[src/rtl/pwm_fan_control.sv]
// Thermal fan controller: hottest-core select, hysteretic level FSM, duty ramp, glitch-free 255-cycle PWM.
// Latency: temps -> t_max 1 cycle, -> level/overtemp 2 cycles; duty applied at period boundary (overtemp rise immediate).
// Backpressure: none; free-running datapath sampling the temperature inputs every cycle.
module pwm_fan_control #(
    parameter int unsigned T_LOW    = 40,
    parameter int unsigned T_MID    = 60,
    parameter int unsigned T_HIGH   = 80,
    parameter int unsigned T_CRIT   = 100,
    parameter int unsigned HYST     = 3,
    parameter int unsigned RAMP_DIV = 16
) (
    input  logic       clk,
    input  logic       rst_n,
    input  logic [7:0] temp_core0,
    input  logic [7:0] temp_core1,
    input  logic [7:0] temp_core2,
    output logic       fan,
    output logic [7:0] duty,
    output logic [1:0] fan_level,
    output logic       overtemp
);

    typedef enum logic [1:0] {
        LVL0 = 2'd0,
        LVL1 = 2'd1,
        LVL2 = 2'd2,
        LVL3 = 2'd3
    } lvl_t;

    localparam int unsigned DIV_W = (RAMP_DIV > 1) ? $clog2(RAMP_DIV) : 1;
    localparam logic [DIV_W-1:0] DIV_LAST = DIV_W'(RAMP_DIV - 1);

    // Thresholds held at 9 bits so the step-down values can floor at 0 without wrapping.
    localparam logic [8:0] UP_LOW  = 9'(T_LOW);
    localparam logic [8:0] UP_MID  = 9'(T_MID);
    localparam logic [8:0] UP_HIGH = 9'(T_HIGH);
    localparam logic [8:0] CRIT    = 9'(T_CRIT);
    localparam logic [8:0] DN_LOW  = (T_LOW  >= HYST) ? 9'(T_LOW  - HYST) : 9'd0;
    localparam logic [8:0] DN_MID  = (T_MID  >= HYST) ? 9'(T_MID  - HYST) : 9'd0;
    localparam logic [8:0] DN_HIGH = (T_HIGH >= HYST) ? 9'(T_HIGH - HYST) : 9'd0;

    logic [7:0]       t_max_q, t_max_d;
    lvl_t             level_q, level_d;
    logic             overtemp_q, overtemp_d;
    logic [7:0]       ramp_q, ramp_d;
    logic [DIV_W-1:0] div_q, div_d;
    logic [7:0]       cnt_q, cnt_d;
    logic [7:0]       duty_q, duty_d;
    logic             fan_q, fan_d;

    logic [8:0] t_max9;
    lvl_t       up_lvl, dn_lvl;
    logic [7:0] target;
    logic       div_term;
    logic       period_end;

    // Next-state logic for the max stage, level FSM, ramp and PWM.
    always_comb begin
        t_max_d = temp_core0;
        if (temp_core1 > t_max_d) t_max_d = temp_core1;
        if (temp_core2 > t_max_d) t_max_d = temp_core2;

        t_max9 = {1'b0, t_max_q};

        // Highest level reachable on the way up.
        up_lvl = LVL0;
        if      (t_max9 >= UP_HIGH) up_lvl = LVL3;
        else if (t_max9 >= UP_MID)  up_lvl = LVL2;
        else if (t_max9 >= UP_LOW)  up_lvl = LVL1;

        // Highest level still justified on the way down (hysteresis band applied).
        dn_lvl = LVL0;
        if      (t_max9 >= DN_HIGH) dn_lvl = LVL3;
        else if (t_max9 >= DN_MID)  dn_lvl = LVL2;
        else if (t_max9 >= DN_LOW)  dn_lvl = LVL1;

        overtemp_d = (t_max9 >= CRIT);

        level_d = level_q;
        if (overtemp_d)             level_d = LVL3;
        else if (up_lvl > level_q)  level_d = up_lvl;
        else if (dn_lvl < level_q)  level_d = dn_lvl;

        case (level_q)
            LVL0:    target = 8'd64;
            LVL1:    target = 8'd128;
            LVL2:    target = 8'd192;
            default: target = 8'd255;
        endcase

        div_term = (div_q == DIV_LAST);
        div_d    = div_term ? '0 : div_q + 1'b1;

        // Overtemp pins the ramp at full scale; otherwise one LSB toward target per divider wrap.
        ramp_d = ramp_q;
        if (overtemp_d) begin
            ramp_d = 8'd255;
        end else if (div_term) begin
            if (ramp_q < target)      ramp_d = ramp_q + 8'd1;
            else if (ramp_q > target) ramp_d = ramp_q - 8'd1;
        end

        period_end = (cnt_q == 8'd254);
        cnt_d      = period_end ? 8'd0 : cnt_q + 8'd1;

        // Applied duty only changes at a period boundary, except the overtemp rising edge.
        duty_d = duty_q;
        if (overtemp_d && !overtemp_q) duty_d = 8'd255;
        else if (period_end)           duty_d = ramp_q;

        fan_d = (cnt_q < duty_q);
    end

    // State registers with synchronous active-low reset.
    always_ff @(posedge clk) begin
        if (!rst_n) begin
            t_max_q    <= '0;
            level_q    <= LVL0;
            overtemp_q <= 1'b0;
            ramp_q     <= '0;
            div_q      <= '0;
            cnt_q      <= '0;
            duty_q     <= '0;
            fan_q      <= 1'b0;
        end else begin
            t_max_q    <= t_max_d;
            level_q    <= level_d;
            overtemp_q <= overtemp_d;
            ramp_q     <= ramp_d;
            div_q      <= div_d;
            cnt_q      <= cnt_d;
            duty_q     <= duty_d;
            fan_q      <= fan_d;
        end
    end

    assign fan       = fan_q;
    assign duty      = duty_q;
    assign fan_level = level_q;
    assign overtemp  = overtemp_q;

endmodule

[config.mk]
export PLATFORM = ihp-sg13g2
export DESIGN_NAME = pwm_fan_control
export DESIGN_NICKNAME = d
export VERILOG_FILES = /design/src/rtl/pwm_fan_control.sv
export SDC_FILE = /design/constraint.sdc
export NUM_CORES = 1
export LEC_CHECK = 0
export ABC_AREA = 1
export ABC_CLOCK_PERIOD_IN_PS = 1800
export BUFFER_PORTS_ARGS = -buffer_cell sg13g2_buf_2
export CAP_MARGIN = 20
export CORE_ASPECT_RATIO = 0.9
export CORE_MARGIN = 17
export CORE_UTILIZATION = 47
export DETAILED_ROUTE_END_ITERATION = 12
export PLACE_DENSITY = 0.73
export SKIP_LAST_GASP = 1
export SLEW_MARGIN = 20
export SYNTH_ARGS = -nofsm -noshare
export SYNTH_HDL_FRONTEND = slang
export SYNTH_SLANG_ARGS = --single-unit
[constraint.sdc]
create_clock -name clk -period 1.8 [get_ports clk]
set_input_delay 0.27 -clock clk [delete_from_list [all_inputs] [get_ports clk]]
set_output_delay 0.27 -clock clk [all_outputs]
set_load 0.01 [all_outputs]
==> results.cfg, run 1 <==
[setup_path]
worstSetupEndpointType = flip-flop
critPathRequiredTime_ns = 1.90
worst_setup_path_start_kind = primary input
startpoint = temp_core0[7]
cp.arrival_ns = 1.85
timing.rr.start = ramp_q[7]$_SDFFE_PN0P_
cp-endpoint = t_max_q[3]$_SDFF_PN0_
cp_max_fo = 7
critPathKind = in -> reg
timing.rr.end = ramp_q[5]$_SDFFE_PN0P_
reg2reg_slack_ns = 0.10
ff2ff_path_depth = 15

[place]
hpwlAfterDp_mm = 7.82
numPortBuffers = 37
gp_congestion = 0.526
dp_cells = 554

[timing]
finalClockSkew_ns = 0.00848
drv_fanout = 0
period_share_pct = 97.2
tightest_slew_ns = 0.275
rsz0062_at_grt = yes
clock.fmax_mhz = 572
hold_violations = 0
finalSetupTns_ns = 0
setup_violations = 0
relSlewSlack_pct = 89.0
drv_slew = 0
fin_crit_ns = 1.75

[run]
drv_cap = 0

[final_layout]
insertedDiodeCount = 0
syn_to_final_growth_pct = 25.7
fillers = 600
multi_input_area_mm2 = 0.00283
regArea_mm2 = 0.00196
layoutNonFillerInstCount = 574
layout-drive-gt1-share_pct = 14.3
fin_nets = 602

[logic_synthesis]
syn_inst = 427
yosysSeqAreaShare_pct = 38.2
ys_warn_count = 1
ys_types = 27
ys_ff_latch = 40
netlist_area_mm2 = 0.00513
synth.avg_cell_area_um2 = 12.0

[hold_path]
hp-class = in -> reg

[grt]
metal4_usage_pct = 0
grt.overflow.total = 0
grt_antenna_before_repair = 0
busiest_layer = Metal2
grt_use_metal3_pct = 10.8
grt_max_degree = 9
metal2_usage_pct = 17.1
grt_pass1_wl_mm = 15.5
grt_use_total_pct = 6.75
grt_pass1_vias = 2859

[cts]
clk_latency_ns = 0.22
clock_path_buffers = 2
clkTransAtPathRegs_ns = 0.04
cts_tree = done
clockRootBuffer = buf_4
cts_buffers = 9
cts_max_level = 3
cts_num_sinks = 40
ctsHoldBuffers = 0

[power_and_ir_drop]
power_leakage_nw = 266
p_per_area_mw_per_mm2 = 361
ir_worst_vdd_mv = 5.57

[routing]
drt-vias-per-instance = 5.19
antenna_left = 0
first_pass_iters = 4
drt-initial-drc-count = 171
wl_metal2_mm = 5.36
drc = 0
wl_per_cell_um = 17.0
wl_metal3_mm = 4.14
metal4_length_um = 234
vias = 2981
drt_wl_total_mm = 9.73

[floorplanning]
die_x_um = 144
start_util_pct = 49.6
io_pins = 38
core_mm2 = 0.0103
rows = 25
die_area_mm2 = 0.0192
die_h_um = 133
taps = 0

[status]
status = complete, no violations
==> cell families after synthesis <==
kind of cell / count (synthesis) / share of synthesized area (%)
AOI/OAI and AO/OA: 80 / 14.6
xor gates and xnor gates: 9 / 2.55
buffers and inverters: 65 / 7.53
DFF: 40 / 38.2
other: 1 / 0.141
and+or+nand+nor: 232 / 37.0
==> registers in the layout (all words and copies together), names as in the netlist <==
signal / cells
fan: 1
fan_level: 2
duty: 8
t_max_q: 8
overtemp: 1
ramp_q: 8
cnt_q: 8
div_q: 4
==> where the power goes <==
group / switching (mW) / internal (mW)
clock network: 0.190 / 0.183
logic: 0.347 / 0.269
registers: 0.0457 / 1.30
==> through the flow <==
step	hold WS, ns	cell area, µm²	utilization (%)	worst slack (ns)	total power [mW]
2_1_floorplan	0.245	5410	-	0.0576	1.73
5_1_grt	0.259	6450	62.4	-0.127	2.46
3_5_place_dp	0.259	6120	59.1	-0.160	1.92
4_1_cts	0.249	6250	60.4	0.0150	2.30
3_3_place_gp	0.255	6120	59.1	-0.0925	1.91
6_report	0.252	6450	62.4	0.0510	2.33
==> what timing repair did <==
action,in CTS,in global routing
gates resized for setup,0,23
setup buffers,0,11
setup endpoints to repair,0,12
==> area by class of cell <==
type | instances | area share [%]
Timing Repair Buffer | 104 | 14.0
Inverter | 60 | 5.12
Sequential cell | 40 | 30.4
Tie cell | 40 | 4.50
Multi-Input combinational cell | 321 | 43.9
Clock buffer | 9 | 2.03
==> metal layers <==
layer / share of wire, % / up-vias
Metal3: 42 / 62
Metal5: 0 / -
Metal1: - / 1669
Metal4: 2.4 / 0
Metal2: 55 / 1250
==> worst min-delay path by stage <==
stage | from | to | cells past startpoint
4_1_cts | rst_n | fan_level[0]$_SDFFE_PN0P_ | 3
3_3_place_gp | div_q[0]$_SDFF_PP0_ | div_q[0]$_SDFF_PP0_ | 1
2_1_floorplan | div_q[0]$_SDFF_PP0_ | div_q[0]$_SDFF_PP0_ | 1
5_1_grt | rst_n | ramp_q[6]$_SDFFE_PN0P_ | 3
6_report | rst_n | fan_level[0]$_SDFFE_PN0P_ | 3
3_5_place_dp | div_q[0]$_SDFF_PP0_ | div_q[0]$_SDFF_PP0_ | 1
==> layout by cell type, fill, tap and decap left out, drive strengths merged, types with 6 or more instances in the layout <==
master / instances
dfrbpq: 40
xnor2: 6
nor3: 15
nor2b: 15
buf: 113
nand2: 93
tiehi: 40
o21ai: 28
inv: 60
nand3: 25
nand2b: 12
a21oi: 47
nor2: 60
==> synthesized netlist by cell type (all sizes together) <==
master	n	share of area [%]
o21ai	28	5.0
nor4	2	0.42
a22oi	3	0.63
and2	1	0.18
nand3b	5	1.2
nor3	15	2.8
nand4	4	0.85
dfrbpq	40	38
nand2	93	14
nor2b	15	2.7
nor2	60	8.6
a21oi	47	8.4
inv	60	6.4
xnor2	6	1.7
nand2b	12	2.2
buf	5	1.2
tiehi	1	0.14
nand3	25	4.4
a221oi	2	0.57
xor2	3	0.85
==> critical path: stages <==
cell	delay, ns
buf_16	0.06
xnor2_1	0.09
buf_1	0.09
buf_1	0.06
a21oi_1	0.06
nor2b_2	0.09
nand2_2	0.04
nand2_2	0.10
o21ai_1	0.16
nor2_2	0.07
buf_1	0.07
buf_1	0.07
buf_1	0.07
buf_1	0.06
nor2_1	0.08
nand2_2	0.06
nand2_2	0.06
nand2_2	0.13
nand2_1	0.06
nor2b_1	0.09
Power figures use the tool's default switching activity.
==> inputs of run 2 (changes only) <==
--- a/config.mk
+++ b/config.mk
@@ -11,9 +11,10 @@
 export CAP_MARGIN = 20
 export CORE_ASPECT_RATIO = 0.9
 export CORE_MARGIN = 17
-export CORE_UTILIZATION = 47
+export CORE_UTILIZATION = 46
 export DETAILED_ROUTE_END_ITERATION = 12
-export PLACE_DENSITY = 0.73
+export PLACE_DENSITY = 0.72
+export REMOVE_ABC_BUFFERS = 1
 export SKIP_LAST_GASP = 1
 export SLEW_MARGIN = 20
 export SYNTH_ARGS = -nofsm -noshare
==> results.cfg, run 2 (synthesis results as in run 1) <==
[status]
status = complete, no violations

[routing]
drt-initial-drc-count = 129
first_pass_iters = 4
antenna_left = 0
wl_metal3_mm = 4.40
vias = 2964
metal4_length_um = 249
drt-vias-per-instance = 5.18
wl_per_cell_um = 17.9
drt_wl_total_mm = 10.2
wl_metal2_mm = 5.57
drc = 0

[final_layout]
syn_to_final_growth_pct = 27.0
fin_nets = 600
layout_common_cells = nand2_1 (75), inv_1 (58), buf_1 (58)
fin_util_pct = 62.2
insertedDiodeCount = 0
layout-drive-gt1-share_pct = 15.7
layout_commonest_cell = nand2_1

[floorplanning]
die_h_um = 134
io_pins = 38
die_x_um = 145
rows = 25
start_util_pct = 49.0
taps = 0
core_mm2 = 0.0105
die_area_mm2 = 0.0195

[setup_path]
critPathRequiredTime_ns = 1.92
critPathKind = in -> reg
worstPathCellList = buf_16 -> xnor2_1 -> nand3_1 -> nor2_2 -> nand2_1 -> nand2_2 -> nand2_2 -> buf_8 -> o21ai_1 -> nand2b_1 -> nand2_1 -> nor3_2 -> nand3b_1 -> buf_4 -> nand2_2 -> nand2_1 -> nor2b_1
crit_path_max_incr_delay_ns = 0.15
crit_path_top_delay_cell = nand3_1
worstSetupEndpointType = flip-flop
worst_setup_path_start_kind = primary input
cp.arrival_ns = 1.84
cp_max_fo = 8

[timing]
hold_violations = 0
drv_fanout = 0
timing.hold.ws_ns = 0.248
setup_violations = 0
setup_ws_ns = 0.0787
finalClockSkew_ns = 0.00772
drv_slew = 0
relSlewSlack_pct = 89.6
period_share_pct = 95.6
clock.fmax_mhz = 581
rsz0062_at_grt = yes
fin_crit_ns = 1.72
tightest_slew_ns = 0.260

[grt]
grt_max_degree = 9
grt_use_total_pct = 7.25
grt_pass1_wl_mm = 16.4
grt.overflow.total = 0
grt_antenna_before_repair = 0
grt_pass1_vias = 2961

[cts]
ctsHoldBuffers = 0
clk_latency_ns = 0.23
cts_max_level = 3
clock_path_buffers = 2
cts_tree = done
clockRootBuffer = buf_4
clkTransAtPathRegs_ns = 0.04
cts_buffers = 9
cts_num_sinks = 40

[hold_path]
hp-class = in -> reg

[place]
pre_cts_ws_ns = -0.130
numPortBuffers = 37
hpwlAfterDp_mm = 8.15
gp_congestion = 0.502

[power_and_ir_drop]
switchingPower_mw = 0.615
p_sw_share_pct = 25.9
power.share.combinational_pct = 27.2
seqPwrFrac_pct = 56.6
p_int_mw = 1.76
p_per_area_mw_per_mm2 = 365
power_leakage_nw = 275
p_clk_share_pct = 16.2
ir_worst_vdd_mv = 10.5

[run]
drv_cap = 0
[run 2: cell count changes in the layout (fill, tap and decap cells not counted), sizes merged]
cell / before / now
buf: 113 / 111
[run 2: path summary, 6_finish.rpt]
check,start,cells after the start,slack [ns],end
max,temp_core0[7],17,0.08,t_max_q[5]$_SDFF_PN0_
min,temp_core2[7],3,0.25,t_max_q[7]$_SDFF_PN0_
max reg2reg,ramp_q[7]$_SDFFE_PN0P_,15,0.15,ramp_q[4]$_SDFFE_PN0P_
min reg2reg,div_q[0]$_SDFF_PP0_,1,0.27,div_q[0]$_SDFF_PP0_
[run 2: power by group through the flow]
| stage | registers (mW) | clock network (mW) | logic, mW |
|---|---|---|---|
| final | 1.34 | 0.385 | 0.646 |
| after global routing | 1.35 | 0.429 | 0.724 |
| after CTS | 1.34 | 0.397 | 0.578 |
| after detailed placement | 1.36 | 0 | 0.575 |
| after global placement | 1.35 | 0 | 0.556 |
| after floorplan | 1.35 | 0 | 0.374 |
[run 2: critical path: cells and delay by family]
family                 cells  cell delay (ns)
AND/OR/NAND/NOR           12             1.05
buffers and inverters      3             0.28
XOR/XNOR                   1             0.10
AO/OA/AOI/OAI              1             0.15
[run 2: timing repair]
item	4_1_cts	5_1_grt
gates resized for setup	0	34
setup endpoints to repair	0	12
setup buffers	0	13
[run 2: metal layers]
layer | vias up | GRT usage [%] | share of wire, %
Metal5 | - | 0 | 0
Metal4 | 0 | 0.0971 | 2.4
Metal3 | 49 | 11.8 | 43
Metal2 | 1251 | 17.9 | 54
Metal1 | 1664 | - | -
[run 2: area by class of cell]
| cell class | count | area (µm²) |
|---|---|---|
| clock buffers | 9 | 131 |
| repair buffers | 102 | 934 |
| tie cells | 40 | 290 |
| fillers | 594 | 3960 |
| flip-flops and latches | 40 | 1960 |
| inverters | 60 | 330 |
| multi-input cells | 321 | 2860 |
[run 2: per-stage QoR]
step / cell area, µm² / total power [mW] / setup TNS [ns] / std cells
2_1_floorplan: 5350 / 1.72 / -0.424 / 461
6_report: 6510 / 2.38 / 0 / 572
3_5_place_dp: 6090 / 1.93 / -0.836 / 550
5_1_grt: 6510 / 2.50 / -0.391 / 572
3_3_place_gp: 6090 / 1.91 / -0.317 / 550
4_1_cts: 6230 / 2.32 / 0 / 559
